$ cat config.mk
export PLATFORM = ihp-sg13g2
export DESIGN_NAME = alu_nibble_sequencer_flat
export DESIGN_NICKNAME = d
export VERILOG_FILES = /design/src/rtl/alu_nibble_sequencer_if.sv /design/src/rtl/alu_nibble_sequencer.sv /design/src/flat_wrapper.sv
export SDC_FILE = /design/constraint.sdc
export NUM_CORES = 1
export LEC_CHECK = 0
export BUFFER_PORTS_ARGS = -buffer_cell sg13g2_buf_2
export CELL_PAD_IN_SITES_DETAIL_PLACEMENT = 1
export CELL_PAD_IN_SITES_GLOBAL_PLACEMENT = 1
export CORE_MARGIN = 17
export CORE_UTILIZATION = 40
export CTS_CLUSTER_SIZE = 4
export DETAILED_ROUTE_END_ITERATION = 6
export PLACE_DENSITY_LB_ADDON = 0.1
export SETUP_SLACK_MARGIN = 0.4
export SYNTH_ARGS = -nofsm -noshare
export SYNTH_HDL_FRONTEND = slang
export SYNTH_SLANG_ARGS = --single-unit
$ cat constraint.sdc
create_clock -name clk -period 1.6 [get_ports clk]
set_input_delay 0.32 -clock clk [delete_from_list [all_inputs] [get_ports clk]]
set_output_delay 0.32 -clock clk [all_outputs]
set_load 0.005 [all_outputs]
$ cat src/rtl/alu_nibble_sequencer_if.sv
// Host-side start/busy/done bus of the nibble-serial ALU sequencer.
// The host drives operands and start; the sequencer returns result and flags.
interface alu_nibble_sequencer_if #(
    parameter int NIBBLES = 4
);
    localparam int W = 4 * NIBBLES;

    logic         start;
    logic [W-1:0] op_a;
    logic [W-1:0] op_b;
    logic [2:0]   op_f;
    logic         op_com;
    logic         shift_in;
    logic         busy;
    logic         done;
    logic [W-1:0] result;
    logic         flag_carry;
    logic         flag_zero;
    logic         flag_negzero;
    logic         flag_equ;
    logic         flag_ovf;

    modport master (
        output start, op_a, op_b, op_f, op_com, shift_in,
        input  busy, done, result,
        input  flag_carry, flag_zero, flag_negzero, flag_equ, flag_ovf
    );

    modport slave (
        input  start, op_a, op_b, op_f, op_com, shift_in,
        output busy, done, result,
        output flag_carry, flag_zero, flag_negzero, flag_equ, flag_ovf
    );
endinterface

$ cat src/rtl/alu_nibble_sequencer.sv
// Runs one 4-bit ALU slice over NIBBLES nibbles, one nibble per clock.
// Define ALU_SEQ_OVF_EN to build the signed-overflow flag (else tied to 0).
module alu_nibble_sequencer #(
    parameter int NIBBLES = 4
) (
    input  logic                  clk,
    input  logic                  rst,
    alu_nibble_sequencer_if.slave host,
    output logic [3:0]            slice_a,
    output logic [3:0]            slice_b,
    output logic [2:0]            slice_f,
    output logic                  slice_com,
    output logic                  slice_ci_right,
    output logic                  slice_ci_left,
    input  logic [3:0]            slice_d,
    input  logic                  slice_co_left,
    input  logic                  slice_co_right,
    input  logic                  slice_equ
);
    localparam int W  = 4 * NIBBLES;
    localparam int IW = (NIBBLES > 2) ? $clog2(NIBBLES) : 1;
    localparam logic [IW-1:0] LAST = IW'(NIBBLES - 1);
    localparam logic [2:0] F_ADD = 3'd0;
    localparam logic [2:0] F_SHR = 3'd6;
    localparam logic [2:0] F_SHL = 3'd7;

    typedef enum logic [1:0] {IDLE, RUN, DONE} state_t;

    state_t        state;
    logic [W-1:0]  a_q, b_q, res_q, res_nxt;
    logic [2:0]    f_q;
    logic          com_q, chain, chain_nxt, equ_acc;
    logic [IW-1:0] idx;
    logic          is_shr, last, carry_en;
    logic          busy_q, done_q;
    logic          carry_q, zero_q, negzero_q, equ_q;

    assign is_shr    = (f_q == F_SHR);
    assign last      = is_shr ? (idx == '0) : (idx == LAST);
    assign carry_en  = (f_q == F_ADD) || (f_q == F_SHL) || is_shr;
    assign chain_nxt = is_shr ? slice_co_right : slice_co_left;

    always_comb begin
        slice_a        = '0;
        slice_b        = '0;
        slice_f        = '0;
        slice_com      = 1'b0;
        slice_ci_right = 1'b0;
        slice_ci_left  = 1'b0;
        if (state == RUN) begin
            slice_a        = a_q[{idx, 2'b00} +: 4];
            slice_b        = b_q[{idx, 2'b00} +: 4];
            slice_f        = f_q;
            slice_com      = com_q;
            slice_ci_right = is_shr ? 1'b0 : chain;
            slice_ci_left  = is_shr ? chain : 1'b0;
        end
    end

    // Result with the current nibble merged in, so flags see the full word
    always_comb begin
        res_nxt = res_q;
        res_nxt[{idx, 2'b00} +: 4] = slice_d;
    end

    always_ff @(posedge clk or posedge rst) begin
        if (rst) begin
            state     <= IDLE;
            a_q       <= '0;
            b_q       <= '0;
            f_q       <= '0;
            com_q     <= 1'b0;
            chain     <= 1'b0;
            equ_acc   <= 1'b0;
            idx       <= '0;
            res_q     <= '0;
            busy_q    <= 1'b0;
            done_q    <= 1'b0;
            carry_q   <= 1'b0;
            zero_q    <= 1'b0;
            negzero_q <= 1'b0;
            equ_q     <= 1'b0;
        end else begin
            done_q <= 1'b0;
            unique case (state)
                IDLE: begin
                    if (host.start) begin
                        a_q     <= host.op_a;
                        b_q     <= host.op_b;
                        f_q     <= host.op_f;
                        com_q   <= host.op_com;
                        chain   <= host.shift_in;
                        equ_acc <= 1'b1;
                        idx     <= (host.op_f == F_SHR) ? LAST : '0;
                        busy_q  <= 1'b1;
                        state   <= RUN;
                    end
                end
                RUN: begin
                    res_q   <= res_nxt;
                    chain   <= chain_nxt;
                    equ_acc <= equ_acc & slice_equ;
                    if (last) begin
                        state     <= DONE;
                        done_q    <= 1'b1;
                        carry_q   <= carry_en & chain_nxt;
                        zero_q    <= (res_nxt == '0);
                        negzero_q <= (&res_nxt);
                        equ_q     <= equ_acc & slice_equ;
                    end else begin
                        idx <= is_shr ? idx - 1'b1 : idx + 1'b1;
                    end
                end
                DONE: begin
                    busy_q <= 1'b0;
                    idx    <= '0;
                    state  <= IDLE;
                end
                default: state <= IDLE;
            endcase
        end
    end

`ifdef ALU_SEQ_OVF_EN
    logic ovf_q;

    // com=0 here, so res_nxt msb is the pre-complement sum msb
    always_ff @(posedge clk or posedge rst) begin
        if (rst) begin
            ovf_q <= 1'b0;
        end else if (state == RUN && last) begin
            ovf_q <= (f_q == F_ADD) && !com_q
                  && (a_q[W-1] == b_q[W-1])
                  && (res_nxt[W-1] != a_q[W-1]);
        end
    end

    assign host.flag_ovf = ovf_q;
`else
    assign host.flag_ovf = 1'b0;
`endif

    assign host.busy         = busy_q;
    assign host.done         = done_q;
    assign host.result       = res_q;
    assign host.flag_carry   = carry_q;
    assign host.flag_zero    = zero_q;
    assign host.flag_negzero = negzero_q;
    assign host.flag_equ     = equ_q;
endmodule

$ cat src/flat_wrapper.sv
// flat-port wrapper written by rule: the top's interface ports become plain ports
module alu_nibble_sequencer_flat 
#(
    parameter int NIBBLES = 4
)
  (clk, rst, slice_a, slice_b, slice_f, slice_com, slice_ci_right, slice_ci_left, slice_d, slice_co_left, slice_co_right, slice_equ, host_start, host_op_a, host_op_b, host_op_f, host_op_com, host_shift_in, host_busy, host_done, host_result, host_flag_carry, host_flag_zero, host_flag_negzero, host_flag_equ, host_flag_ovf);
  alu_nibble_sequencer_if #(.NIBBLES(NIBBLES)) host_i ();
  input  logic clk;
  input  logic rst;
  output logic [3:0] slice_a;
  output logic [3:0] slice_b;
  output logic [2:0] slice_f;
  output logic slice_com;
  output logic slice_ci_right;
  output logic slice_ci_left;
  input  logic [3:0] slice_d;
  input  logic slice_co_left;
  input  logic slice_co_right;
  input  logic slice_equ;
  input wire logic [$bits(host_i.start)-1:0] host_start;
  input wire logic [$bits(host_i.op_a)-1:0] host_op_a;
  input wire logic [$bits(host_i.op_b)-1:0] host_op_b;
  input wire logic [$bits(host_i.op_f)-1:0] host_op_f;
  input wire logic [$bits(host_i.op_com)-1:0] host_op_com;
  input wire logic [$bits(host_i.shift_in)-1:0] host_shift_in;
  output wire logic [$bits(host_i.busy)-1:0] host_busy;
  output wire logic [$bits(host_i.done)-1:0] host_done;
  output wire logic [$bits(host_i.result)-1:0] host_result;
  output wire logic [$bits(host_i.flag_carry)-1:0] host_flag_carry;
  output wire logic [$bits(host_i.flag_zero)-1:0] host_flag_zero;
  output wire logic [$bits(host_i.flag_negzero)-1:0] host_flag_negzero;
  output wire logic [$bits(host_i.flag_equ)-1:0] host_flag_equ;
  output wire logic [$bits(host_i.flag_ovf)-1:0] host_flag_ovf;
  assign host_i.start = host_start;
  assign host_i.op_a = host_op_a;
  assign host_i.op_b = host_op_b;
  assign host_i.op_f = host_op_f;
  assign host_i.op_com = host_op_com;
  assign host_i.shift_in = host_shift_in;
  assign host_busy = host_i.busy;
  assign host_done = host_i.done;
  assign host_result = host_i.result;
  assign host_flag_carry = host_i.flag_carry;
  assign host_flag_zero = host_i.flag_zero;
  assign host_flag_negzero = host_i.flag_negzero;
  assign host_flag_equ = host_i.flag_equ;
  assign host_flag_ovf = host_i.flag_ovf;
  alu_nibble_sequencer #(.NIBBLES(NIBBLES)) u_core (.clk(clk), .rst(rst), .host(host_i), .slice_a(slice_a), .slice_b(slice_b), .slice_f(slice_f), .slice_com(slice_com), .slice_ci_right(slice_ci_right), .slice_ci_left(slice_ci_left), .slice_d(slice_d), .slice_co_left(slice_co_left), .slice_co_right(slice_co_right), .slice_equ(slice_equ));
endmodule
Yosys cells after proc, flatten, opt, wreduce, memory -nomap -nowiden

Cells that the tools add are included.

Add/sub/neg operators: 3
Equal/unequal tests: 9
Shift-type cells: 4
Multiplexer cells: 26
Bitwise operators: 2
Reduce and logical (&&, ||, !) cells: 16

Operators with widths:

| cell                                                                   | number |
|---|---|
| 16-bit by 5-bit indexed part select with 4-bit output                  | 2 |
| 16-bit bitwise mux                                                     | 1 |
| 16-bit zero test                                                       | 1 |
| 16-bit AND reduction                                                   | 1 |
| 4-bit by 6-bit variable shift with 16-bit output, first input constant | 1 |
| 4-bit by 6-bit indexed part select with 16-bit output                  | 1 |
| 2-bit 2-to-1 mux                                                       | 6 |
| 1-bit 2-to-1 mux                                                       | 11 |
| 2-bit AND reduction                                                    | 5 |
| 3-bit equality test, second input constant                             | 3 |
| 4-bit 2-to-1 mux                                                       | 2 |
| 4-bit negator with 6-bit output                                        | 1 |
| 1-bit one-hot mux with 2 select lines                                  | 3 |
| 2-bit one-hot mux with 3 select lines                                  | 1 |
| 2-bit equality test, second input constant                             | 2 |
| 2-bit zero test                                                        | 2 |
| 2-bit inequality test, second input constant                           | 2 |
| 2-bit one-hot mux with 2 select lines                                  | 1 |
| 2-bit nonzero test                                                     | 2 |
| 3-bit zero test                                                        | 1 |
| 3-bit 2-to-1 mux                                                       | 1 |
| 3-bit AND reduction                                                    | 1 |
| 3-bit nonzero test                                                     | 1 |
| 2-bit by 1-bit adder with 2-bit output, second input constant          | 1 |
| 5 further kinds                                                        | 7 |

Bits in registers: 64
Input port bits: 47
Output and inout port bits: 37
Word-level logic and storage cells: 75

Depth between registers and ports, before layout

Gate-level depths: netlist of the first run.

Depth in word-level cells: 4
Depth in mapped cells: 7
Gate-level depth less buffers: 5

Worst setup path after synthesis of the first run

OpenSTA, ideal clock, no wires.

Kind: reg2out
Start point: register u_core.idx[0]
End point: output port slice_a[0]
Arrival: 811 ps
Data required time: 1280 ps
Setup slack: 469 ps
Stages on the path, launching flop included: 5
Path buffers: 2
Cell sequence: dfrbpq_1 -> buf_8 -> buf_2 -> mux4_1 -> and2_1

Longest elaborated chain between the ends: 2

Ends and longest elaborated chain:

| item                                                  | line                        | source |
|---|---|---|
| from (decl)                                           | alu_nibble_sequencer.sv:33  | `logic [IW-1:0] idx;` |
| from (signal assigned)                                | alu_nibble_sequencer.sv:94  | `idx <= (host.op_f == F_SHR) ? LAST : '0;` |
| from (signal assigned)                                | alu_nibble_sequencer.sv:111 | `idx <= is_shr ? idx - 1'b1 : idx + 1'b1;` |
| 16-bit by 5-bit indexed part select with 4-bit output | alu_nibble_sequencer.sv:51  | `slice_a = a_q[{idx, 2'b00} +: 4];` |
| 4-bit 2-to-1 mux                                      | alu_nibble_sequencer.sv:50  | `if (state == RUN) begin` |
| to (decl)                                             | flat_wrapper.sv:10          | `output logic [3:0] slice_a;` |

No other way between the ends.

Final worst setup path of the first run

Start point: register u_core.idx[0]
End point: output port slice_b[2]

Longest elaborated chain between the ends: 2

Ends and longest elaborated chain:

| item                                                  | line                       | source |
|---|---|---|
| 16-bit by 5-bit indexed part select with 4-bit output | alu_nibble_sequencer.sv:52 | `slice_b = b_q[{idx, 2'b00} +: 4];` |
| 4-bit 2-to-1 mux                                      | alu_nibble_sequencer.sv:50 |  |
| to (decl)                                             | flat_wrapper.sv:11         | `output logic [3:0] slice_b;` |

No other way between the ends.

==> summary.txt, run 1 <==
Status
  • Run status: finished with violations
  • Failing checks: fanout limit

Power
  • Tot Pwr: 0.007494 W
  • Pwr Density: 1008 nW/um^2
  • Leakage power: 436.8 nW
  • Max VDD drop: 12.09 mV

Placed design
  • Dpl hpwl: 9158 um
  • Placed insts: 370
  • I/O Buffers: 82
  • Routability-driven placement congestion ratio: 0.5061

Synthesis
  • Syn_area_per_cell: 21.72 um^2
  • Count leader, synth: dfrbpq_1
  • Post-Syn Nets: 316
  • Post-synth top area share: 53.67%
  • Number of synthesized register bits: 64
  • Netlist cell types: 28
  • Main synth FF type: dfrbpq_1
  • Synth Cell Area: 5842 um^2
  • Post-synth top area cell: dfrbpq_1
  • Sequential cell area fraction in the yosys report: 53.67%
  • Synth top cells by count: dfrbpq_1, mux2_1, and2_1
  • Area contributors post-synth: dfrbpq_1, mux2_1, mux4_1, and2_1, o21ai_1
  • Mapped Cells: 269
  • Synth warn: 1

Critical path
  • CP Data Arrival Time: 1.02 ns
  • Worst path max stage delay: 0.22 ns
  • CP Cell Sequence: buf_16 > mux4_1 > and2_1 > buf_2
  • Required time of the critical path: 1.28 ns
  • Critical R2R Launch: u_core.idx[0]
  • Worst Setup Start Kind: flip-flop
  • Max Fanout on Critical Path: 8
  • Worst setup path class: flip-flop to output port
  • CP max stage cell: mux4_1
  • Critical Path End Type: output port
  • CP startpoint: u_core.idx[0]

STA
  • Period utilisation layout: 83.54%
  • Final Critical Period: 1.337 ns
  • Final Hold Fails: 0
  • F_max: 748.2 MHz
  • Slew @ Worst Pin: 0.2652 ns
  • Slew Limit Headroom: 89.43%
  • Max-fanout violation count: 1
  • Slew Limit Fails: 0
  • Setup Skew: 0.002266 ns
  • RSZ-0062 raised after global routing: true
  • Setup tns final: 0 ns
  • Final setup viols: 0

Clock tree
  • Root Driver: buf_4
  • CTS buffer count: 17
  • # clock sinks: 64
  • Clock Latency Late Sink: 0.34 ns
  • CTS H-tree lvls: 4
  • Clock-pin slew on the worst setup and hold paths: 0.03 ns
  • CTS max path bufs: 2
  • CTS Hold Bufs: 0
  • CTS tree: done

Die
  • Tap Count: 0
  • Die height: 154.9 um
  • Initial Util: 41.38%
  • Core area: 14120 um^2
  • Die width: 154.9 um
  • Die ar.: 23980 um^2
  • Io pins: 84
  • Rows: 31

Detailed routing
  • Via count: 2452
  • Metal4 routed WL: 108 um
  • DRT Pass-1 Iters: 4
  • 1st-iter DRT viols: 85
  • Post-route DRC: 0
  • Wirelength per Cell: 30.24 um
  • Wl on Metal2: 6613 um
  • WL Metal3: 5463 um
  • Routed WL: 12190 um
  • Vias per cell: 6.084
  • DR top layer: Metal4
  • Antenna Nets Post-Route: 0

Final layout
  • Post-Layout Cell Count: 403
  • Final core occ: 52.68%
  • Nets: 452
  • N_diodes: 0
  • Share of layout cells above drive strength 1: 34.74%
  • Area growth from synthesis to layout: 27.30%

Min path
  • HP Class: primary input to flip-flop
  • Min-delay src: slice_equ

Global routing
  • Vias in the first global route: 2784
  • First-pass GRT wire length: 18780 um
  • Largest net degree at the start of global routing: 17
  • Initial antenna violation count: 0
  • Total congestion overflow: 0
  • GRT Overall Usage: 7.077%

Job
  • Max Cap Viol: 0
flip-flops by register name (all words and copies together) (netlist names):
signal,cells
u_core.com_q,1
u_core.host.flag_zero,1
u_core.host.done,1
u_core.host.flag_carry,1
u_core.state,2
u_core.host.flag_negzero,1
u_core.f_q,3
u_core.host.result,16
u_core.host.flag_equ,1
u_core.idx,2
u_core.chain,1
u_core.a_q,16
u_core.equ_acc,1
u_core.b_q,16
u_core.host.busy,1
final cells by class:
type                            instances  area (um^2)
Multi-Input combinational cell        180         2484
Sequential cell                        64         3143
Tie cell                                1        7.258
Inverter                                7        45.36
Timing Repair Buffer                  134         1366
Clock buffer                           17        391.9
Fill cell                             904         6681
layout by cell type, fill, tap and decap left out, types with 3 or more instances in the layout:
master	netlist	final
nor2_1	12	8
mux2_1	59	59
a22oi_1	4	4
or3_1	3	3
nand3_1	12	12
buf_1	3	31
nor3_1	10	9
o21ai_1	15	15
dfrbpq_2	0	4
nor2b_2	1	3
nand2b_1	5	3
buf_4	9	3
nand4_1	5	5
nand2_1	7	6
dfrbpq_1	64	60
mux4_1	8	8
buf_8	2	27
nor2b_1	5	3
a21oi_1	5	5
and2_1	17	15
nor2_2	0	4
inv_1	7	5
buf_2	3	89
routing by layer:
| layer | vias up | track usage [%] |
|---|---|---|
| Metal2 | 1135 | 17.28 |
| Metal1 | 1299 | - |
| Metal4 | 0 | 0 |
| Metal3 | 18 | 11.64 |
| Metal5 | - | 0 |
final timing paths:
path	cells past startpoint	to	slack, ns
min in group asynchronous	2	u_core.b_q[0]	0.21
max in group asynchronous	4	u_core.chain	0.92
worst max register to register	8	u_core.host.flag_negzero	0.37
worst max-delay path	4	slice_b[2]	0.26
worst min-delay path	3	u_core.host.flag_equ	0.17
worst min register to register	2	u_core.host.flag_zero	0.29
kinds of logic after synthesis:
family | Yosys count | share of synthesized area (%)
AO/OA/AOI/OAI | 26 | 4.345
flip-flops | 64 | 53.67
buffers and inverters | 24 | 4.534
other | 1 | 0.1242
multiplexers | 67 | 23.54
AND/OR/NAND/NOR | 87 | 13.79
where the power goes:
group | total (W) | internal (W) | switching (W)
clock network | 0.00119 | 0.000753 | 0.000441
logic | 0.00268 | 0.00166 | 0.00102
registers | 0.00362 | 0.00325 | 0.000369
total | 0.00749 | 0.00566 | 0.00183
metrics by stage:
| step | setup WS, ns | instance area (um^2) | hold slack, ns |
|---|---|---|---|
| after CTS | 0.2369 | 7310 | 0.1596 |
| after detailed placement | 0.2687 | 6713 | 0.2848 |
| after global placement | 0.2982 | 6713 | 0.2846 |
| final | 0.2634 | 7437 | 0.1697 |
| after floorplan | 0.4694 | 5844 | 0.2746 |
| after global routing | 0.1889 | 7437 | 0.1421 |
timing repair:
item	4_1_cts	5_1_grt
endpoints found under the setup margin	31	29
resized for setup	27	13
pin swaps	11	6
endpoints found under the hold margin	0	0
setup buffers	5	11
worst max-delay path, delay by kind of cell (launching register included):
kind	cells	cell delay (ns)
buffers and inverters	2	0.18
flip-flops	1	0.21
multiplexers	1	0.22
AND/OR/NAND/NOR	1	0.08
Note: power is estimated with default switching activity, not from simulation.
==> inputs of run 2 (changes only) <==
--- a/config.mk
+++ b/config.mk
@@ -5,11 +5,12 @@
 export SDC_FILE = /design/constraint.sdc
 export NUM_CORES = 1
 export LEC_CHECK = 0
+export ABC_AREA = 1
 export BUFFER_PORTS_ARGS = -buffer_cell sg13g2_buf_2
 export CELL_PAD_IN_SITES_DETAIL_PLACEMENT = 1
 export CELL_PAD_IN_SITES_GLOBAL_PLACEMENT = 1
 export CORE_MARGIN = 17
-export CORE_UTILIZATION = 40
+export CORE_UTILIZATION = 38
 export CTS_CLUSTER_SIZE = 4
 export DETAILED_ROUTE_END_ITERATION = 6
 export PLACE_DENSITY_LB_ADDON = 0.1
==> constraint.sdc (replaced) <==
create_clock -name clk -period 1.08 [get_ports clk]
set_input_delay 0.216 -clock clk [delete_from_list [all_inputs] [get_ports clk]]
set_output_delay 0.216 -clock clk [all_outputs]
set_load 0.005 [all_outputs]
==> run 2 against run 1 <==
  * Sequential share of layout area shrank 8.5 points
  * Global-route usage grew 1.8 points
  * Flip-flop and latch count is the same
  * Highest routed layer unchanged
  * Critical endpoint is now slice_a[1]
  * Critical path depth grew 3
  * Register-to-register slack lost 0.60 ns
  * Via count grew 40%
  * Combinational power grew 140%
  * Non-clock buffer count grew 87
  * The run ends with fanout limit, setup timing unresolved
  * Design area grew 26%
  * First-iteration DRC count grew 55%
  * Largest cell class unchanged
==> summary.txt, run 2 <==
Status
  • Run status: finished with violations
  • Failing checks: fanout limit, setup timing

Critical path
  • Worst Setup Start Kind: flip-flop
  • Top cell by count, worst path: buf_2
  • Required time of the critical path: 0.86 ns
  • Delay-heaviest family, CP: buffers and inverters
  • Worst path max stage delay: 0.24 ns
  • Worst setup path class: flip-flop to output port
  • Critical Path End Type: output port
  • CP Cell Sequence: nand2_2 > buf_2 > inv_4 > buf_8 > a22oi_1 > a21oi_2 > buf_2
  • Number of buffers and inverters on the critical path: 4
  • CP max stage cell: dfrbpq_2
  • Max Fanout on Critical Path: 7
  • CP Data Arrival Time: 1.13 ns

STA
  • Max-fanout violation count: 1
  • Period utilisation layout: 124.9%
  • Slew Limit Headroom: 89.40%
  • Final setup viols: 25
  • Slew Limit Fails: 0
  • Final Critical Period: 1.349 ns
  • Final Hold Fails: 0
  • F_max: 741.3 MHz
  • Setup Skew: 0.005028 ns
  • Setup tns final: -4.098 ns
  • Final setup margin: -0.2689 ns
  • RSZ-0062 raised after global routing: true
  • Slew @ Worst Pin: 0.2657 ns

Global routing
  • Vias in the first global route: 3729
  • GRT Overall Usage: 8.888%
  • Initial antenna violation count: 0
  • Total congestion overflow: 0
  • First-pass GRT wire length: 25700 um
  • Largest net degree at the start of global routing: 17

Die
  • Tap Count: 0
  • Die height: 160.4 um
  • Initial Util: 39.91%
  • Rows: 32
  • Io pins: 84
  • Die ar.: 25730 um^2
  • Die width: 160.4 um
  • Core area: 15210 um^2

Final layout
  • Share of layout cells above drive strength 1: 46.22%
  • Final Cell Area: 9390 um^2
  • Commonest non-fill, non-tap cell in the layout: buf_2
  • Nets: 655
  • Area growth from synthesis to layout: 54.66%
  • Most frequent cells in the layout: buf_2, buf_1, nand2_1
  • Post-Layout Cell Count: 621
  • N_diodes: 0
  • Fill cells: 988

Clock tree
  • Clock-pin slew on the worst setup and hold paths: 0.03 ns
  • Clock Latency Late Sink: 0.34 ns
  • CTS max path bufs: 2
  • CTS H-tree lvls: 4
  • # clock sinks: 64
  • CTS tree: done
  • CTS buffer count: 17
  • Root Driver: buf_4

Placed design
  • Placed insts: 519
  • Placed Instance Area: 7376 um^2
  • Routability-driven placement congestion ratio: 0.5321
  • Dpl hpwl: 11220 um
  • I/O Buffers: 82

Synthesis
  • Main synth FF type: dfrbpq_1
  • Netlist cell types: 21
  • Count leader, synth: nand2_1
  • Number of synthesized register bits: 64
  • Synth top cells by count: nand2_1, dfrbpq_1, nor2_1
  • Synth Cell Area: 6071 um^2
  • Post-Syn Nets: 434
  • Synth warn: 1
  • Sequential cell area fraction in the yosys report: 51.65%
  • Mapped Cells: 387
  • Syn_area_per_cell: 15.69 um^2
  • Post-synth top area cell: dfrbpq_1
  • Area contributors post-synth: dfrbpq_1, nand2_1, mux2_1, nor2_1, a21oi_1
  • Post-synth top area share: 51.65%

Detailed routing
  • 1st-iter DRT viols: 132
  • Post-route DRC: 0
  • Routed WL: 17110 um
  • Wirelength per Cell: 27.55 um
  • Antenna Nets Post-Route: 0
  • Via count: 3431
  • Vias per cell: 5.525
  • DRT Pass-1 Iters: 4

Job
  • Max Cap Viol: 0

Power
  • Pwr Density: 1459 nW/um^2
  • Leakage power: 383.5 nW
  • Max VDD drop: 35.21 mV

Min path
  • HP Class: primary input to flip-flop
[run 2: cell count changes in the layout (fill, tap and decap cells not counted), sizes merged, moves of 5 or more]
cell   previous run  this run
nand3            12        18
mux2             59        32
nor2b             6         1
nand2             7        87
buf             151       253
a22oi             4        16
nor2             12        49
o21ai            15        20
and2             17         0
nor3             10         3
inv               7        36
a21oi             5        32
mux4              8         0
[run 2: layer usage]
layer	wire length (um)	up-vias	global-route usage (%)	part of all wire (%)
Metal3	6967	63	13.02	41
Metal4	321	0	0	1.9
Metal1	-	1787	-	-
Metal5	0	-	0	0
Metal2	9820	1581	23.81	57
[run 2: area by class of cell]
class / count / area, um^2 / area share [%]
Sequential cell: 64 / 3172 / 33.78
Tie cell: 1 / 7.258 / 0.07729
Clock buffer: 32 / 500.8 / 5.333
Inverter: 36 / 257.6 / 2.744
Timing Repair Buffer: 221 / 2615 / 27.85
Multi-Input combinational cell: 267 / 2838 / 30.22
[run 2: power by group]
group	internal (W)	switching, W
clock network	0.00127	0.000763
logic	0.00350	0.00297
registers	0.00475	0.000460
total	0.00951	0.00419
[run 2: what timing repair did]
action / 4_1_cts / 5_1_grt
setup buffers: 54 / 16
endpoints found under the setup margin: 100 / 100
gates resized for setup: 113 / 55
cloned: 0 / 0
hold buffers: 0 / 0
pin swaps: 31 / 22
[run 2: final timing paths]
path | to | startpoint | cells past startpoint | slack [ns]
worst min register to register | u_core.host.flag_equ | u_core.equ_acc | 2 | 0.30
worst max-delay path | slice_a[1] | u_core.idx[0] | 7 | -0.27
min in group asynchronous | u_core.a_q[4] | rst | 2 | 0.12
worst max register to register | u_core.idx[1] | u_core.idx[0] | 9 | -0.23
worst min-delay path | u_core.com_q | host_op_com | 3 | 0.05
max in group asynchronous | u_core.state[0] | rst | 3 | 0.63
[run 2: per-stage QoR]
step | power, W | hold slack (ns) | worst slack [ns] | utilization, %
after floorplan | 0.008018 | 0.2710 | 0.1328 | -
after global placement | 0.009242 | 0.2766 | -0.03130 | 48.49
after detailed placement | 0.009375 | 0.2896 | -0.05726 | 48.49
after CTS | 0.01280 | 0.03792 | -0.2561 | 58.56
after global routing | 0.01451 | 0.02818 | -0.3421 | 61.72
final | 0.01370 | 0.04926 | -0.2689 | 61.72
[run 2: cells by family (layout without fill, tap and decap cells)]
family | after synthesis | count (layout) | share of synthesized area [%]
flip-flops | 64 | 64 | 51.65
AO/OA/AOI/OAI | 68 | 68 | 10.63
other | 1 | 1 | 0.1196
AND/OR/NAND/NOR | 167 | 167 | 21.40
buffers and inverters | 55 | 289 | 6.635
multiplexers | 32 | 32 | 9.565
[run 2: worst reg2reg max path: stages, from the launching register on]
cell      delay [ns]
dfrbpq_2        0.23
nor2_2          0.13
buf_1           0.10
buf_1           0.08
inv_2           0.05
o21ai_1         0.10
buf_2           0.11
o21ai_1         0.09
buf_2           0.12
o21ai_1         0.16
